File: src/rtl/cache_port_arbiter_if.sv
// Bus bundle between the fetch/data requesters, the arbiter and the cache controller.
// master = arbiter view, slave = requester/controller (environment) view.
interface cache_port_arbiter_if;
    logic        i_rd;
    logic [15:0] i_addr;
    logic        i_done;
    logic [15:0] i_data_out;
    logic        i_hit;

    logic        d_rd;
    logic        d_wr;
    logic [15:0] d_addr;
    logic [15:0] d_data_in;
    logic        d_done;
    logic [15:0] d_data_out;
    logic        d_hit;

    logic [15:0] c_addr;
    logic [15:0] c_data_in;
    logic        c_rd;
    logic        c_wr;
    logic [15:0] c_data_out;
    logic        c_done;
    logic        c_hit;
    logic        c_err;

    logic        err;
    logic        owner;
    logic        busy;

    modport master (
        input  i_rd, i_addr,
        output i_done, i_data_out, i_hit,
        input  d_rd, d_wr, d_addr, d_data_in,
        output d_done, d_data_out, d_hit,
        output c_addr, c_data_in, c_rd, c_wr,
        input  c_data_out, c_done, c_hit, c_err,
        output err, owner, busy
    );

    modport slave (
        output i_rd, i_addr,
        input  i_done, i_data_out, i_hit,
        output d_rd, d_wr, d_addr, d_data_in,
        input  d_done, d_data_out, d_hit,
        input  c_addr, c_data_in, c_rd, c_wr,
        output c_data_out, c_done, c_hit, c_err,
        input  err, owner, busy
    );
endinterface

File: src/rtl/cache_port_arbiter.sv
// Arbitrates the single cache controller between the fetch port (read-only)
// and the data port (read/write).
// Ports: clk, rst_n (sync active-low), bus (master modport: fetch req/resp,
// data req/resp, controller strobes/result, err/owner/busy status).
module cache_port_arbiter #(
    parameter int STARVE_LIMIT = 4,
    parameter int TIMEOUT      = 255
) (
    input  logic                 clk,
    input  logic                 rst_n,
    cache_port_arbiter_if.master bus
);

    typedef enum logic [1:0] {
        S_IDLE,
        S_BUSY,
        S_TURN
    } state_t;

    state_t      r_state;
    state_t      w_next;

    logic [3:0]  r_starve;
    logic [7:0]  r_tmo;
    logic [15:0] r_addr;
    logic [15:0] r_wdata;
    logic        r_op_rd;
    logic        r_op_wr;
    logic        r_owner;

    logic        r_i_done;
    logic [15:0] r_i_data;
    logic        r_i_hit;
    logic        r_d_done;
    logic [15:0] r_d_data;
    logic        r_d_hit;
    logic        r_err;

    logic        w_idle;
    logic        w_busy;
    logic        w_d_req;
    logic        w_perr;
    logic        w_force_i;
    logic        w_grant_d;
    logic        w_grant_i;
    logic        w_tmo_hit;
    logic        w_fin_ok;
    logic        w_fin_bad;

    assign w_idle    = (r_state == S_IDLE);
    assign w_busy    = (r_state == S_BUSY);
    assign w_d_req   = bus.d_rd ^ bus.d_wr;
    assign w_perr    = w_idle && bus.d_rd && bus.d_wr;
    // Fetch overrides data once it has lost STARVE_LIMIT grants in a row.
    assign w_force_i = bus.i_rd && (r_starve == 4'(STARVE_LIMIT));
    assign w_grant_d = w_idle && w_d_req && !w_force_i;
    assign w_grant_i = w_idle && bus.i_rd && !w_grant_d;
    // Counter holds the number of BUSY cycles already completed.
    assign w_tmo_hit = w_busy && (r_tmo == 8'(TIMEOUT - 1));
    assign w_fin_ok  = w_busy && bus.c_done;
    assign w_fin_bad = w_busy && !bus.c_done && (bus.c_err || w_tmo_hit);

    always_ff @(posedge clk) begin
        if (!rst_n) begin
            r_state <= S_IDLE;
        end else begin
            r_state <= w_next;
        end
    end

    always_comb begin
        w_next = r_state;
        unique case (r_state)
            S_IDLE:  if (w_grant_i || w_grant_d) w_next = S_BUSY;
            S_BUSY:  if (w_fin_ok || w_fin_bad) w_next = S_TURN;
            S_TURN:  w_next = S_IDLE;
            default: w_next = S_IDLE;
        endcase
    end

    always_comb begin
        bus.busy       = w_busy;
        bus.owner      = r_owner;
        bus.c_addr     = r_addr;
        bus.c_data_in  = r_wdata;
        bus.c_rd       = w_busy && r_op_rd;
        bus.c_wr       = w_busy && r_op_wr;
        bus.i_done     = r_i_done;
        bus.i_data_out = r_i_data;
        bus.i_hit      = r_i_hit;
        bus.d_done     = r_d_done;
        bus.d_data_out = r_d_data;
        bus.d_hit      = r_d_hit;
        bus.err        = r_err;
    end

    always_ff @(posedge clk) begin
        if (!rst_n) begin
            r_starve <= '0;
            r_tmo    <= '0;
            r_addr   <= '0;
            r_wdata  <= '0;
            r_op_rd  <= 1'b0;
            r_op_wr  <= 1'b0;
            r_owner  <= 1'b0;
            r_i_done <= 1'b0;
            r_i_data <= '0;
            r_i_hit  <= 1'b0;
            r_d_done <= 1'b0;
            r_d_data <= '0;
            r_d_hit  <= 1'b0;
            r_err    <= 1'b0;
        end else begin
            r_i_done <= 1'b0;
            r_d_done <= 1'b0;
            r_err    <= w_perr;

            if (w_grant_d) begin
                r_addr  <= bus.d_addr;
                r_wdata <= bus.d_data_in;
                r_op_rd <= bus.d_rd;
                r_op_wr <= bus.d_wr;
                r_owner <= 1'b1;
                if (!bus.i_rd) begin
                    r_starve <= '0;
                end else if (r_starve != 4'(STARVE_LIMIT)) begin
                    r_starve <= r_starve + 4'd1;
                end
            end else if (w_grant_i) begin
                r_addr   <= bus.i_addr;
                r_wdata  <= '0;
                r_op_rd  <= 1'b1;
                r_op_wr  <= 1'b0;
                r_owner  <= 1'b0;
                r_starve <= '0;
            end

            if (w_busy) begin
                r_tmo <= r_tmo + 8'd1;
            end else begin
                r_tmo <= '0;
            end

            if (w_fin_ok) begin
                if (r_owner) begin
                    r_d_done <= 1'b1;
                    r_d_data <= bus.c_data_out;
                    r_d_hit  <= bus.c_hit;
                end else begin
                    r_i_done <= 1'b1;
                    r_i_data <= bus.c_data_out;
                    r_i_hit  <= bus.c_hit;
                end
            end else if (w_fin_bad) begin
                // Abort: owner still gets a done so it can drop its request.
                r_err <= 1'b1;
                if (r_owner) begin
                    r_d_done <= 1'b1;
                    r_d_data <= '0;
                    r_d_hit  <= 1'b0;
                end else begin
                    r_i_done <= 1'b1;
                    r_i_data <= '0;
                    r_i_hit  <= 1'b0;
                end
            end
        end
    end

endmodule
File: src/flat_wrapper.sv
// flat-port wrapper written by rule: the top's interface ports become plain ports
module cache_port_arbiter_flat 
#(
    parameter int STARVE_LIMIT = 4,
    parameter int TIMEOUT      = 255
)
  (clk, rst_n, bus_i_rd, bus_i_addr, bus_i_done, bus_i_data_out, bus_i_hit, bus_d_rd, bus_d_wr, bus_d_addr, bus_d_data_in, bus_d_done, bus_d_data_out, bus_d_hit, bus_c_addr, bus_c_data_in, bus_c_rd, bus_c_wr, bus_c_data_out, bus_c_done, bus_c_hit, bus_c_err, bus_err, bus_owner, bus_busy);
  cache_port_arbiter_if bus_i ();
  input  logic clk;
  input  logic rst_n;
  input wire logic [$bits(bus_i.i_rd)-1:0] bus_i_rd;
  input wire logic [$bits(bus_i.i_addr)-1:0] bus_i_addr;
  output wire logic [$bits(bus_i.i_done)-1:0] bus_i_done;
  output wire logic [$bits(bus_i.i_data_out)-1:0] bus_i_data_out;
  output wire logic [$bits(bus_i.i_hit)-1:0] bus_i_hit;
  input wire logic [$bits(bus_i.d_rd)-1:0] bus_d_rd;
  input wire logic [$bits(bus_i.d_wr)-1:0] bus_d_wr;
  input wire logic [$bits(bus_i.d_addr)-1:0] bus_d_addr;
  input wire logic [$bits(bus_i.d_data_in)-1:0] bus_d_data_in;
  output wire logic [$bits(bus_i.d_done)-1:0] bus_d_done;
  output wire logic [$bits(bus_i.d_data_out)-1:0] bus_d_data_out;
  output wire logic [$bits(bus_i.d_hit)-1:0] bus_d_hit;
  output wire logic [$bits(bus_i.c_addr)-1:0] bus_c_addr;
  output wire logic [$bits(bus_i.c_data_in)-1:0] bus_c_data_in;
  output wire logic [$bits(bus_i.c_rd)-1:0] bus_c_rd;
  output wire logic [$bits(bus_i.c_wr)-1:0] bus_c_wr;
  input wire logic [$bits(bus_i.c_data_out)-1:0] bus_c_data_out;
  input wire logic [$bits(bus_i.c_done)-1:0] bus_c_done;
  input wire logic [$bits(bus_i.c_hit)-1:0] bus_c_hit;
  input wire logic [$bits(bus_i.c_err)-1:0] bus_c_err;
  output wire logic [$bits(bus_i.err)-1:0] bus_err;
  output wire logic [$bits(bus_i.owner)-1:0] bus_owner;
  output wire logic [$bits(bus_i.busy)-1:0] bus_busy;
  assign bus_i.i_rd = bus_i_rd;
  assign bus_i.i_addr = bus_i_addr;
  assign bus_i_done = bus_i.i_done;
  assign bus_i_data_out = bus_i.i_data_out;
  assign bus_i_hit = bus_i.i_hit;
  assign bus_i.d_rd = bus_d_rd;
  assign bus_i.d_wr = bus_d_wr;
  assign bus_i.d_addr = bus_d_addr;
  assign bus_i.d_data_in = bus_d_data_in;
  assign bus_d_done = bus_i.d_done;
  assign bus_d_data_out = bus_i.d_data_out;
  assign bus_d_hit = bus_i.d_hit;
  assign bus_c_addr = bus_i.c_addr;
  assign bus_c_data_in = bus_i.c_data_in;
  assign bus_c_rd = bus_i.c_rd;
  assign bus_c_wr = bus_i.c_wr;
  assign bus_i.c_data_out = bus_c_data_out;
  assign bus_i.c_done = bus_c_done;
  assign bus_i.c_hit = bus_c_hit;
  assign bus_i.c_err = bus_c_err;
  assign bus_err = bus_i.err;
  assign bus_owner = bus_i.owner;
  assign bus_busy = bus_i.busy;
  cache_port_arbiter #(.STARVE_LIMIT(STARVE_LIMIT), .TIMEOUT(TIMEOUT)) u_core (.clk(clk), .rst_n(rst_n), .bus(bus_i));
endmodule
File: config.mk
export PLATFORM = asap7
export DESIGN_NAME = cache_port_arbiter_flat
export DESIGN_NICKNAME = d
export VERILOG_FILES = /design/src/rtl/cache_port_arbiter_if.sv /design/src/rtl/cache_port_arbiter.sv /design/src/flat_wrapper.sv
export SDC_FILE = /design/constraint.sdc
export NUM_CORES = 1
export LEC_CHECK = 0
export BUFFER_PORTS_ARGS = -buffer_cell BUFx4_ASAP7_75t_R
export CORE_MARGIN = 1.2
export CORE_UTILIZATION = 58
export CORNER = BC
export DETAILED_ROUTE_END_ITERATION = 7
export HOLD_SLACK_MARGIN = 6.0
export PLACE_DENSITY = 0.95
export SLEW_MARGIN = 20
export SYNTH_ARGS = -nofsm -noshare
export SYNTH_HDL_FRONTEND = slang
export SYNTH_SLANG_ARGS = --single-unit
File: constraint.sdc
# times in ps, capacitances in fF
create_clock -name clk -period 525 [get_ports clk]
set_input_delay 52.5 -clock clk [delete_from_list [all_inputs] [get_ports clk]]
set_output_delay 52.5 -clock clk [all_outputs]
set_load 1 [all_outputs]
Yosys cells after proc, flatten, opt, wreduce, memory -nomap -nowiden
Cells that the tools add are included.
{"block": "word_totals", "ff_bits": 86, "out_inout_bits": 73}
{"block": "classes", "addsub": 2, "n_eq_ne": 7, "n_mux": 40, "bitwise_logic": 2, "reduce_logical": 27}
{"operator": "$mux W16", "n": 12}
{"operator": "$mux W1", "n": 21}
{"operator": "$mux W4", "n": 4}
{"operator": "$logic_and A1 B1 Y1", "n": 13}
{"operator": "$reduce_and A2 Y1", "n": 5}
{"operator": "$add A8 B1 Y8 const B", "n": 1}
{"operator": "$eq A8 B8 Y1 const B", "n": 1}
{"operator": "$add A4 B1 Y4 const B", "n": 1}
{"operator": "$eq A4 B3 Y1 const B", "n": 1}
{"operator": "$mux W2", "n": 2}
{"operator": "$ne A2 B2 Y1 const B", "n": 2}
{"operator": "$ne A4 B3 Y1 const B", "n": 1}
{"operator": "$pmux W2 S2", "n": 1}
{"operator": "$reduce_bool A2 Y1", "n": 2}
{"operator": "$logic_not A1 Y1", "n": 3}
{"operator": "$logic_or A1 B1 Y1", "n": 3}
{"operator": "$ne A3 B3 Y1 const B", "n": 1}
{"operator": "$eq A2 B1 Y1 const B", "n": 1}
{"operator": "$logic_not A2 Y1", "n": 1}
{"operator": "$not A1 Y1", "n": 1}
{"operator": "$xor A1 B1 Y1", "n": 1}

Logic depth before layout (Yosys ltp)
Gate-level depths: netlist of the first run.
{"block": "depth", "ltp_word": 9, "mapped_depth": 7, "depth_no_buf": 4}

Worst setup path after synthesis of the first run
No wires, ideal clock.
{"block": "synth_path", "kind": "input to register", "from": "input bus_i_rd", "to": "register u_core.r_addr[10] (netlist: u_core.bus.c_addr[10])", "setup_time_ps": 15.0, "arrival_ps": 174.0, "required_ps": 510.0, "slack_ps": 336.0, "cell_stages": 5, "path_buffers": 2, "cell_sequence": "BUFx2 -> AND5x1 -> BUFx2 -> OA21x2 -> OA21x2"}
{"block": "synth_between", "elab_chain_cells": 6}
{"item": "from (decl)", "line": "flat_wrapper.sv:11", "source": "input wire logic [$bits(bus_i.i_rd)-1:0] bus_i_rd;"}
{"item": "$logic_and A1 B1 Y1", "line": "cache_port_arbiter.sv:55", "source": "assign w_force_i = bus.i_rd && (r_starve == 4'(STARVE_LIMIT));"}
{"item": "$logic_not A1 Y1", "line": "cache_port_arbiter.sv:56", "source": "assign w_grant_d = w_idle && w_d_req && !w_force_i;"}
{"item": "$logic_and A1 B1 Y1", "line": "cache_port_arbiter.sv:56"}
{"item": "$logic_not A1 Y1", "line": "cache_port_arbiter.sv:57", "source": "assign w_grant_i = w_idle && bus.i_rd && !w_grant_d;"}
{"item": "$logic_and A1 B1 Y1", "line": "cache_port_arbiter.sv:57"}
{"item": "$reduce_bool A2 Y1 (no source line)"}
{"item": "to (signal assigned)", "line": "cache_port_arbiter.sv:119", "source": "r_addr <= bus.d_addr;"}
{"item": "to (signal assigned)", "line": "cache_port_arbiter.sv:130", "source": "r_addr <= bus.i_addr;"}
{"item": "to (decl)", "line": "cache_port_arbiter.sv:25", "source": "logic [15:0] r_addr;"}
Parallel ways exist; a longest one is shown, timed or not.
A chain may end at the register's enable or synchronous reset.

Final worst setup path of the first run
{"block": "layout_path", "from": "register u_core.r_state[0]", "to": "output bus_c_rd"}
{"block": "layout_between", "elab_chain_cells": 2}
{"item": "from (decl)", "line": "cache_port_arbiter.sv:20", "source": "state_t r_state;"}
{"item": "from (signal assigned)", "line": "cache_port_arbiter.sv:67", "source": "r_state <= w_next;"}
{"item": "$eq A2 B1 Y1", "line": "cache_port_arbiter.sv:51", "source": "assign w_busy = (r_state == S_BUSY);"}
{"item": "$logic_and A1 B1 Y1", "line": "cache_port_arbiter.sv:86", "source": "bus.c_rd = w_busy && r_op_rd;"}
{"item": "to (decl)", "line": "flat_wrapper.sv:25", "source": "output wire logic [$bits(bus_i.c_rd)-1:0] bus_c_rd;"}
Every way passes these cells.

==> results of run 1 <==
logic make-up after synthesis:
family          Yosys count  share of synthesized area
xor+xnor                  3                    0.00721
compound gates          164                      0.255
flops                    86                      0.376
simple gates            165                      0.236
buf+inv                 141                      0.126
registers in the layout (all words and copies together), names as in the netlist:
name	cells
u_core.bus.c_addr	16
u_core.bus.c_data_in	16
u_core.bus.d_data_out	16
u_core.bus.d_done	1
u_core.bus.d_hit	1
u_core.bus.err	1
u_core.bus.i_data_out	16
u_core.bus.i_done	1
u_core.bus.i_hit	1
u_core.bus.owner	1
u_core.r_op_rd	1
u_core.r_op_wr	1
u_core.r_starve	4
u_core.r_state	2
u_core.r_tmo	8
report_power, final:
group,internal (W),switching (W)
Clock,0.000134,0.0000928
Sequential,0.000272,0.0000136
Combinational,0.000104,0.0000780
path summary, 6_finish.rpt:
kind | startpoint | end | slack (ps) | depth (start not counted)
max | u_core.r_state[0]$_SDFFE_PN0P_ | bus_c_rd | 140 | 5
min | bus_d_wr | u_core.r_op_rd$_SDFFE_PN0P_ | 19 | 2
max reg2reg | u_core.r_state[0]$_SDFFE_PN0P_ | u_core.bus.c_data_in[3]$_SDFFE_PN0P_ | 212 | 4
min reg2reg | u_core.r_tmo[6]$_SDFF_PN0_ | u_core.r_tmo[6]$_SDFF_PN0_ | 48 | 2
metal layers:
layer  vias to the layer above  GRT usage  wire length (µm)
M1                        2168          -                 -
M2                        2881      0.212               502
M3                         464      0.210               739
M4                          94     0.0493               190
M5                           0     0.0419                80
M6                           0          0                 0
M7                           -          0                 0
area by class of cell:
type / instances / area share
clock buffer: 13 / 0.0301
sequential: 86 / 0.306
clock inverter: 3 / 0.00339
multi-input combinational: 332 / 0.406
inverter: 83 / 0.0445
tap: 78 / 0.0278
timing repair buffer: 146 / 0.182
placed cells by master (no fill, tap or decap), types with 2 or more instances in the layout:
| cell | netlist | layout |
|---|---|---|
| AND2x2 | 44 | 44 |
| AND3x1 | 28 | 28 |
| AND4x1 | 38 | 38 |
| AND5x1 | 2 | 2 |
| AO21x1 | 52 | 52 |
| AO32x1 | 18 | 18 |
| BUFx24 | 0 | 3 |
| BUFx3 | 5 | 2 |
| BUFx4 | 0 | 153 |
| DFFHQNx1 | 86 | 86 |
| INVx1 | 82 | 82 |
| INVx5 | 0 | 2 |
| NAND2x1 | 6 | 6 |
| NOR2x1 | 2 | 2 |
| OA211x2 | 35 | 35 |
| OA21x2 | 53 | 53 |
| OAI21x1 | 2 | 2 |
| OR2x2 | 2 | 2 |
| OR3x1 | 3 | 3 |
| OR4x1 | 36 | 36 |
| OR5x1 | 2 | 2 |
| XOR2x2 | 3 | 3 |
through the flow:
stage | instances | util | area (µm²) | total power, W
CTS | 741 | 0.730 | 81.8 | 0.000694
global placement | 725 | 0.706 | 79.1 | 0.000473
global route | 741 | 0.730 | 81.8 | 0.000710
detailed placement | 725 | 0.706 | 79.1 | 0.000476
floorplan | 559 | - | 66.7 | 0.000428
finish | 741 | 0.730 | 81.8 | 0.000694
==> results.tsv, run 1 <==
stage	metric	value	unit
clocking	Hold Buf Count CTS	0	
synth	Synth area leader	DFFHQNx1	
setup_path	crit-path cells	INVx1, BUFx3, NAND2x1, NOR2x1, BUFx4	
die	Core Area	112	µm²
grt	Total GRT Usage	0.105	
timing	Min Hold Slack	19.0	ps
setup_path	CP endpoint kind	primary output	
setup_path	Critical Path Slowest Stage Cell	DFFHQNx1	
timing	RSZ-0062 raised after global routing	false	
synth	Post-Syn Area	66.7	µm²
detailed_routing	final wirelength	1510	µm
setup_path	WP data required	473	ps
clocking	PostCTS Resize Cnt	0	
place	Post-DP HPWL	1070	µm
detailed_routing	Wirelength per Cell	2.04	µm
clocking	clk sinks	86	
setup_path	CP max FO	36	
cells_and_area	register area	25.1	µm²
synth	Synth warnings	1	
synth	share of Yosys cell area claimed by the top area cell type	0.376	
timing	Fin Setup TNS	0	ps
cells_and_area	area grow syn2layout	22.7	%
min_path	worst hold path type	primary input to flip-flop	
synth	synthesized flop and latch total	86	
clocking	Num CTS Buffers	9	
synth	ys flop type	DFFHQNx1	
synth	Synth Instances	559	
die	top-level I/O count	145	
place	Place WS	207	ps
grt	Congestion Overflow GR	0	
synth	library cells used by synthesis	29	
die	die area	172	µm²
power_and_ir_drop	PD cells	8480	mW/mm²
die	Die W	13.1	µm
cells_and_area	share of cells above drive strength 1	0.456	
cells_and_area	multi-input logic area	33.2	µm²
setup_path	Setup CP Type	flip-flop to primary output	
job	MaxCap Viol Count	0	
synth	Mean Syn Cell Area	0.119	µm²
cells_and_area	fill cell count	534	
clocking	CTS tree	done	
synth	Seq/Total Area, Yosys	0.376	
grt	first-pass GRT wire length	2480	µm
setup_path	Worst path max stage delay	108	ps
synth	Area contributors post-synth	DFFHQNx1, OA21x2, AO21x1	
die	die height	13.1	µm
cells_and_area	Final #Nets	730	
clocking	H-tree depth	3	
timing	Final Setup Violations	0	
place	input/output buffers	144	
die	FP Rows	39	
timing	worst setup margin	140	ps
setup_path	critical path data arrival time	333	ps
status	status	completed	
timing	clk_skew	3.27	ps
power_and_ir_drop	maximum vdd drop	0.00506	V
timing	Least-Margin Pin Slew	203	ps
setup_path	Top delay family on crit path	buffers and inverters	
clocking	Root Buffer	BUFx4	
clocking	Setup Fix Bufs, Post-CTS	0	
grt	largest net degree at the start of global routing	79	
synth	most instantiated cells after synthesis	DFFHQNx1, INVx1, OA21x2, AO21x1, BUFx2	
detailed_routing	DR vias	5607	
setup_path	Buffers & Inverters on Critical Path	3	
power_and_ir_drop	Pleak	54.3	nW
timing	Final Max Tran Viols	0	
clocking	Clock Latency Late Sink	49	ps
timing	Tcrit/Tclk final	0.733	
clocking	CTS Buffer Depth	2	
detailed_routing	first-pass iteration count of the detailed router	4	
grt	vias in the first global route	5350	
timing	minimum clock period	385	ps
timing	Slew HR	0.365	
detailed_routing	antenna viol nets, final	0	
setup_path	CP Launch Type	flip-flop	
detailed_routing	DR DRC count	0	
detailed_routing	post-DR vias/cell	7.57	
detailed_routing	drt initial violations	127	
die	starting density of the core	0.595	
place	GP Congestion	0.570	
synth	count leader, synth	DFFHQNx1	
timing	Max Fclk	2600	MHz
cells_and_area	ant diodes	0	
synth	ys async rst share	0	
timing	final hold vios	0	
synth	syn nets	631	
clocking	Clock transition at path regs	20	ps
Note: power is estimated with default switching activity, not from simulation.
==> inputs of run 2 (changes only) <==
--- a/config.mk
+++ b/config.mk
@@ -7,11 +7,11 @@
 export LEC_CHECK = 0
 export BUFFER_PORTS_ARGS = -buffer_cell BUFx4_ASAP7_75t_R
 export CORE_MARGIN = 1.2
-export CORE_UTILIZATION = 58
+export CORE_UTILIZATION = 54
 export CORNER = BC
 export DETAILED_ROUTE_END_ITERATION = 7
 export HOLD_SLACK_MARGIN = 6.0
-export PLACE_DENSITY = 0.95
+export PLACE_DENSITY = 0.91
 export SLEW_MARGIN = 20
 export SYNTH_ARGS = -nofsm -noshare
 export SYNTH_HDL_FRONTEND = slang
==> constraint.sdc (replaced) <==
# times in ps, capacitances in fF
create_clock -name clk -period 380 [get_ports clk]
set_input_delay 38 -clock clk [delete_from_list [all_inputs] [get_ports clk]]
set_output_delay 38 -clock clk [all_outputs]
set_load 1 [all_outputs]
==> run 2 against run 1 <==
Effect of this change:
- global-route usage is 0.17 points lower
- die area up 6.0%
- routed wire length rose by 4.0%
- sequential power increased by 34%
- cell area up 0.16%
- non-clock buffer count up 3
- critical path type unchanged
- count of clock-buffer cells in the layout grew 1
- first-iteration DRC count grew 20%
==> results.tsv, run 2 (synthesis gave the netlist of run 1 again) <==
stage	metric	value	unit	change
power_and_ir_drop	Pint	0.000692	W	+36%
die	Core Area	120	µm²	+6.7%
power_and_ir_drop	Clock Power Share	0.315		-0.011
setup_path	critical path data arrival time	254	ps	-78 ps
timing	minimum clock period	292	ps	
power_and_ir_drop	Reg power frac	0.406		-0.006
grt	first-pass GRT wire length	2490	µm	+0.44%
timing	Slew HR	0.396		+0.0310
power_and_ir_drop	Net Sw Power	0.000253	W	+37%
setup_path	CP max FO	35		-2.8%
die	starting density of the core	0.558		-0.0375
power_and_ir_drop	PD cells	11500	mW/mm²	+36%
timing	Least-Margin Pin Slew	193	ps	-9.92 ps
min_path	worst hold path type	primary input to flip-flop		
place	Place WS	125	ps	-81.7 ps
detailed_routing	first-pass iteration count of the detailed router	4		unchanged
place	input/output buffers	144		unchanged
setup_path	WP data required	342	ps	-130 ps
setup_path	CP Launch Type	flip-flop		
grt	vias in the first global route	5302		-0.90%
die	die height	13.5	µm	+3.0%
detailed_routing	DR DRC count	0		unchanged
job	MaxCap Viol Count	0		unchanged
clocking	CTS Buffer Depth	2		unchanged
cells_and_area	commonest non-fill, non-tap cell in the layout	BUFx4		
die	top-level I/O count	145		unchanged
timing	Final Setup Violations	0		unchanged
power_and_ir_drop	Pleak	54.4	nW	about the same
timing	Max Fclk	3420	MHz	
status	status	completed		
timing	clk_skew	3.65	ps	+0.383 ps
power_and_ir_drop	maximum vdd drop	0.00672	V	+33%
timing	RSZ-0062 raised after global routing	false		
clocking	Num CTS Buffers	9		unchanged
clocking	Clock Latency Late Sink	49	ps	about the same
grt	largest net degree at the start of global routing	79		unchanged
timing	worst setup margin	87.6	ps	-52.4 ps
detailed_routing	post-DR vias/cell	7.60		+0.41%
clocking	Root Buffer	BUFx4		
cells_and_area	share of cells above drive strength 1	0.458		+0.00245
timing	Fin Setup TNS	0	ps	unchanged
clocking	Clock transition at path regs	21	ps	about the same
grt	Congestion Overflow GR	0		unchanged
timing	Tcrit/Tclk final	0.769		
power_and_ir_drop	Combinational Power Share	0.279		+0.017
detailed_routing	drt initial violations	152		+20%
power_and_ir_drop	Sw Ratio	0.268		+0.00203
setup_path	Setup CP Type	flip-flop to primary output		
detailed_routing	WL M3	728	µm	-1.5%
setup_path	CP endpoint kind	primary output		
timing	Final Max Tran Viols	0		unchanged
cells_and_area	commonest non-fill, non-tap cells in the layout	BUFx4, DFFHQNx1, INVx1		
detailed_routing	wire length on M2	528	µm	+5.2%
detailed_routing	Wirelength per Cell	2.11	µm	+3.3%
timing	final hold vios	0		unchanged
place	Post-DP HPWL	1100	µm	+3.0%
detailed_routing	DR vias	5668		+1.1%
clocking	H-tree depth	3		unchanged
clocking	clk sinks	86		unchanged
detailed_routing	antenna viol nets, final	0		unchanged
detailed_routing	M4 WL	225	µm	+18%
cells_and_area	ant diodes	0		unchanged
grt	Total GRT Usage	0.103		-0.00173
detailed_routing	final wirelength	1570	µm	+4.0%
clocking	Setup Fix Bufs, Post-CTS	0		unchanged
clocking	CTS tree	done		
cells_and_area	Final #Nets	733		+0.41%
die	Die W	13.5	µm	+3.0%
die	die area	183	µm²	+6.0%
die	FP Rows	40		+2.6%
cells_and_area	area grow syn2layout	22.9	%	
place	GP Congestion	0.547		-4.1%
==> run 2: cell type report <==
cell class / count / area (µm²)
Clock buffer: 14 / 2.42
Clock inverter: 2 / 0.146
Fill cell: 560 / 37.6
Inverter: 83 / 3.65
Multi-Input combinational cell: 332 / 33.2
Sequential cell: 86 / 25.1
Tap cell: 80 / 2.33
Timing Repair Buffer: 149 / 15.1
==> run 2: routing by layer <==
layer / global-route usage / share of wire / vias to the layer above
M1: - / - / 2174
M5: 0.0419 / 0.057 / 0
M6: 0 / 0 / 0
M2: 0.230 / 0.34 / 2906
M7: 0 / 0 / -
M4: 0.0494 / 0.14 / 93
M3: 0.189 / 0.46 / 495
==> run 2: worst paths after layout <==
path / slack [ps] / end / start / cells past startpoint
worst max register to register: 132 / u_core.bus.i_data_out[14]$_SDFFE_PN0P_ / u_core.r_tmo[2]$_SDFF_PN0_ / 4
worst max-delay path: 88 / bus_c_rd / u_core.r_state[0]$_SDFFE_PN0P_ / 5
worst min register to register: 45 / u_core.r_op_rd$_SDFFE_PN0P_ / u_core.r_op_rd$_SDFFE_PN0P_ / 1
worst min-delay path: 17 / u_core.r_op_rd$_SDFFE_PN0P_ / bus_d_wr / 3
==> run 2: worst max-delay path, stage by stage, from the launching register on <==
cell and delay [ps]:
DFFHQNx1 41, BUFx3 32, INVx1 53, NAND2x1 33, NOR2x1 11, BUFx4 20
==> run 2: power by group through the flow <==
stage               logic (W)  registers (W)  clock network, W
floorplan            0.000194       0.000397                 0
global placement     0.000258       0.000398                 0
detailed placement   0.000261       0.000398                 0
CTS                  0.000262       0.000385          0.000299
global route         0.000273       0.000385          0.000308
finish               0.000264       0.000384          0.000298
==> run 2: repair_timing <==
action,CTS,global route
hold endpoints to repair,1,0
resized for setup,0,0
hold buffers,1,0
==> run 2: through the flow <==
stage          power [W]   util  hold WS, ps  area (µm²)  cells
6_report        0.000946  0.685         16.6        82.0    746
5_1_grt         0.000966  0.685         15.6        82.0    746
4_1_cts         0.000946  0.685         15.4        82.0    746
3_5_place_dp    0.000659  0.663         45.0        79.3    729
3_3_place_gp    0.000656  0.663         44.1        79.3    729
2_1_floorplan   0.000591      -         37.7        66.7    559
==> inputs of run 3 (changes only) <==
--- a/config.mk
+++ b/config.mk
@@ -5,13 +5,14 @@
 export SDC_FILE = /design/constraint.sdc
 export NUM_CORES = 1
 export LEC_CHECK = 0
+export ABC_AREA = 1
 export BUFFER_PORTS_ARGS = -buffer_cell BUFx4_ASAP7_75t_R
 export CORE_MARGIN = 1.2
-export CORE_UTILIZATION = 54
+export CORE_UTILIZATION = 48
 export CORNER = BC
 export DETAILED_ROUTE_END_ITERATION = 7
 export HOLD_SLACK_MARGIN = 6.0
-export PLACE_DENSITY = 0.91
+export PLACE_DENSITY = 0.87
 export SLEW_MARGIN = 20
 export SYNTH_ARGS = -nofsm -noshare
 export SYNTH_HDL_FRONTEND = slang
==> constraint.sdc (replaced) <==
# times in ps, capacitances in fF
create_clock -name clk -period 240 [get_ports clk]
set_input_delay 24 -clock clk [delete_from_list [all_inputs] [get_ports clk]]
set_output_delay 24 -clock clk [all_outputs]
set_load 1 [all_outputs]
==> run 3 against run 2 <==
Effect of this change:
- routed wire length shrank 13%
- sequential share of layout area fell by 1.3 points
- total power up 42%
- sequential power rose by 58%
- die area is 8.7% higher
- critical endpoint is now u_core.bus.c_addr[4]$_SDFFE_PN0P_
- largest power group unchanged
- highest routed layer unchanged
==> results.tsv, run 3 <==
stage	metric	value	unit	change
power_and_ir_drop	Sw Ratio	0.302		+0.0338
synth	simple-gate share of the synthesized area	0.251		+0.0152
die	starting density of the core	0.498		-0.0598
grt	largest net degree at the start of global routing	42		-47%
synth	Area contributors post-synth	DFFHQNx1, AOI21x1, NAND2x1		
detailed_routing	antenna viol nets, final	0		unchanged
detailed_routing	M4 WL	129	µm	-43%
timing	minimum clock period	204	ps	
setup_path	WP data required	280	ps	-62 ps
clocking	Setup Fix Bufs, Post-CTS	0		unchanged
min_path	Cells on Worst Hold Path	4		+1
setup_path	Buffers & Inverters on Critical Path	1		-2
clocking	Clock Latency Late Sink	48	ps	about the same
status	status	completed		
setup_path	CP Launch Type	flip-flop		
clocking	PostCTS Resize Cnt	0		unchanged
synth	Seq/Total Area, Yosys	0.382		+0.00644
timing	Slew HR	0.651		+0.254
setup_path	CP max FO	32		-8.6%
setup_path	worst r2r dst	u_core.bus.c_addr[4]$_SDFFE_PN0P_		
synth	library cells used by synthesis	17		-41%
clocking	CTS Buffer Depth	2		unchanged
clocking	Root Buffer	BUFx4		
setup_path	Critical Path Slowest Stage Cell	DFFHQNx1		
die	FP Rows	42		+5.0%
setup_path	Worst path max stage delay	52	ps	about the same
synth	Synth Instances	552		-1.3%
die	Core Area	132	µm²	+10%
place	input/output buffers	144		unchanged
setup_path	Setup CP Type	flip-flop to flip-flop		
detailed_routing	WL M3	649	µm	-11%
cells_and_area	Final #Nets	792		+8.0%
detailed_routing	DR DRC count	0		unchanged
power_and_ir_drop	PD cells	15600	mW/mm²	+35%
detailed_routing	first-pass iteration count of the detailed router	3		-1
place	Post-DP HPWL	1030	µm	-6.5%
detailed_routing	wire length on M2	505	µm	-4.4%
synth	fraction of the mapped netlist area in adder cells	0		unchanged
detailed_routing	final wirelength	1370	µm	-13%
synth	Post-Syn Area	65.6	µm²	-1.7%
timing	RSZ-0062 raised after global routing	false		
power_and_ir_drop	Combinational Power Share	0.281		+0.002
timing	Least-Margin Pin Slew	112	ps	-81.4 ps
synth	ys async rst share	0		unchanged
synth	ys flop type	DFFHQNx1		
die	Die W	14.1	µm	+4.3%
timing	Final Setup Violations	0		unchanged
setup_path	Worst R2R Start	u_core.r_starve[0]$_SDFFE_PN0P_		
clocking	H-tree depth	3		unchanged
job	MaxCap Viol Count	0		unchanged
min_path	HP Start	bus_c_data_out[8]		
synth	syn nets	624		-1.1%
detailed_routing	Wirelength per Cell	1.70	µm	-20%
grt	Congestion Overflow GR	0		unchanged
power_and_ir_drop	Final Total Pwr	0.00134	W	+42%
synth	Mean Syn Cell Area	0.119	µm²	-0.44%
cells_and_area	share of cells above drive strength 1	0.328		-0.130
timing	Min Hold Slack	7.86	ps	-8.77 ps
place	GP Congestion	0.536		-2.0%
detailed_routing	post-DR vias/cell	6.07		-20%
power_and_ir_drop	Clock Power Share	0.265		-0.050
grt	vias in the first global route	4884		-7.9%
power_and_ir_drop	Net Sw Power	0.000404	W	+59%
timing	Fin Setup TNS	0	ps	unchanged
synth	share of Yosys cell area claimed by the top area cell type	0.382		+0.00644
grt	Total GRT Usage	0.0874		-0.0159
synth	Synth area leader	DFFHQNx1		
clocking	Hold Buf Count CTS	30		+29
die	die area	198	µm²	+8.7%
setup_path	R2R depth	6		+2
setup_path	CP endpoint kind	flip-flop		
detailed_routing	drt initial violations	92		-39%
synth	Compound-Gate Fraction of Synth Area	0.251		-0.00386
synth	most instantiated cells after synthesis	INVx1, NAND2x1, DFFHQNx1, AOI21x1, OAI21x1		
cells_and_area	commonest non-fill, non-tap cells in the layout	BUFx4, INVx1, NAND2x1		
power_and_ir_drop	maximum vdd drop	0.00499	V	-26%
power_and_ir_drop	Reg power frac	0.454		+0.048
min_path	Hold Path End	u_core.bus.d_data_out[8]$_SDFFE_PN0P_		
die	top-level I/O count	145		unchanged
grt	first-pass GRT wire length	2250	µm	-9.5%
timing	Max Fclk	4900	MHz	
power_and_ir_drop	Pint	0.000935	W	+35%
power_and_ir_drop	Pleak	53.3	nW	-2.0%
timing	final hold vios	0		unchanged
cells_and_area	commonest non-fill, non-tap cell in the layout	BUFx4		
clocking	clk sinks	86		unchanged
synth	Synth warnings	1		unchanged
cells_and_area	fill cell count	642		+15%
detailed_routing	DR vias	4910		-13%
clocking	Clock transition at path regs	19	ps	-2 ps
timing	clk_skew	3.01	ps	-0.642 ps
cells_and_area	area grow syn2layout	30.7	%	
clocking	Num CTS Buffers	9		unchanged
synth	synthesized flop and latch total	86		unchanged
place	placed cells	757		+3.8%
min_path	worst hold path type	primary input to flip-flop		
setup_path	R2R setup slack	36	ps	-96 ps
setup_path	Top delay family on crit path	simple AND/OR/NAND/NOR gates		
synth	combinational family with the most area after synthesis	compound AO/OA/AOI/OAI gates		
cells_and_area	ant diodes	0		unchanged
synth	count leader, synth	INVx1		
timing	Final Max Tran Viols	0		unchanged
setup_path	critical path data arrival time	244	ps	-10 ps
timing	Tcrit/Tclk final	0.850		
die	die height	14.1	µm	+4.3%
cells_and_area	non-filler instance count after layout	809		+8.4%
clocking	CTS tree	done		
synth	xor/xnor share of the synthesized area	0.00245		-0.00477
setup_path	crit-path cells	NAND2x1, OR3x1, BUFx3, NAND3x1, AOI21x1, NOR2x1		
run 3: worst reg2reg max path: stages, from the launching register on:
cell,delay [ps]
DFFHQNx1,52
NAND2x1,11
OR3x1,29
BUFx3,37
NAND3x1,46
AOI21x1,13
NOR2x1,10
run 3: cell type report:
| class | count | area (µm²) | area share |
|---|---|---|---|
| clock buffer | 14 | 1.65 | 0.0192 |
| sequential | 86 | 25.1 | 0.293 |
| timing repair buffer | 193 | 18.6 | 0.217 |
| multi-input combinational | 324 | 33.1 | 0.386 |
| clock inverter | 2 | 0.146 | 0.00170 |
| inverter | 106 | 4.65 | 0.0543 |
| tap | 84 | 2.45 | 0.0286 |
run 3: layer usage:
metal / global-route usage / part of all wire
M7: 0 / 0
M6: 0 / 0
M5: 0.0413 / 0.065
M4: 0.0343 / 0.094
M3: 0.171 / 0.47
M2: 0.182 / 0.37
run 3: cell families (layout without fill, tap and decap cells):
logic type,count (synthesis),after routing
AO/OA/AOI/OAI,150,150
XOR/XNOR,1,1
buffers and inverters,142,315
flip-flops,86,86
AND/OR/NAND/NOR,173,173
run 3: power by group through the flow:
stage	Sequential, W	Combinational, W	Clock [W]
after global placement	0.000628	0.000360	0
after detailed placement	0.000628	0.000365	0
after floorplan	0.000626	0.000250	0
after global routing	0.000609	0.000394	0.000375
after CTS	0.000608	0.000377	0.000360
final	0.000607	0.000377	0.000355
run 3: worst max path at each step:
stage | start | endpoint | slack [ps] | cells past startpoint
final | u_core.r_starve[0]$_SDFFE_PN0P_ | u_core.bus.c_addr[4]$_SDFFE_PN0P_ | 36 | 6
after global routing | u_core.r_starve[0]$_SDFFE_PN0P_ | u_core.r_op_rd$_SDFFE_PN0P_ | 33 | 6
after CTS | u_core.r_starve[0]$_SDFFE_PN0P_ | u_core.r_op_rd$_SDFFE_PN0P_ | 39 | 6
after detailed placement | u_core.r_starve[0]$_SDFFE_PN0P_ | u_core.bus.c_addr[1]$_SDFFE_PN0P_ | 42 | 6
after global placement | u_core.r_starve[0]$_SDFFE_PN0P_ | u_core.bus.c_addr[10]$_SDFFE_PN0P_ | 47 | 6
after floorplan | u_core.r_state[1]$_SDFFE_PN0P_ | u_core.bus.owner$_SDFFE_PN0P_ | 45 | 7
run 3: stage by stage:
step / util / instance area (µm²) / worst slack (ps)
final: 0.651 / 85.7 / 36.1
after global routing: 0.651 / 85.7 / 33.2
after CTS: 0.648 / 85.2 / 38.9
after detailed placement: 0.617 / 81.3 / 42.1
after global placement: 0.617 / 81.3 / 46.5
after floorplan: - / 65.6 / 44.7
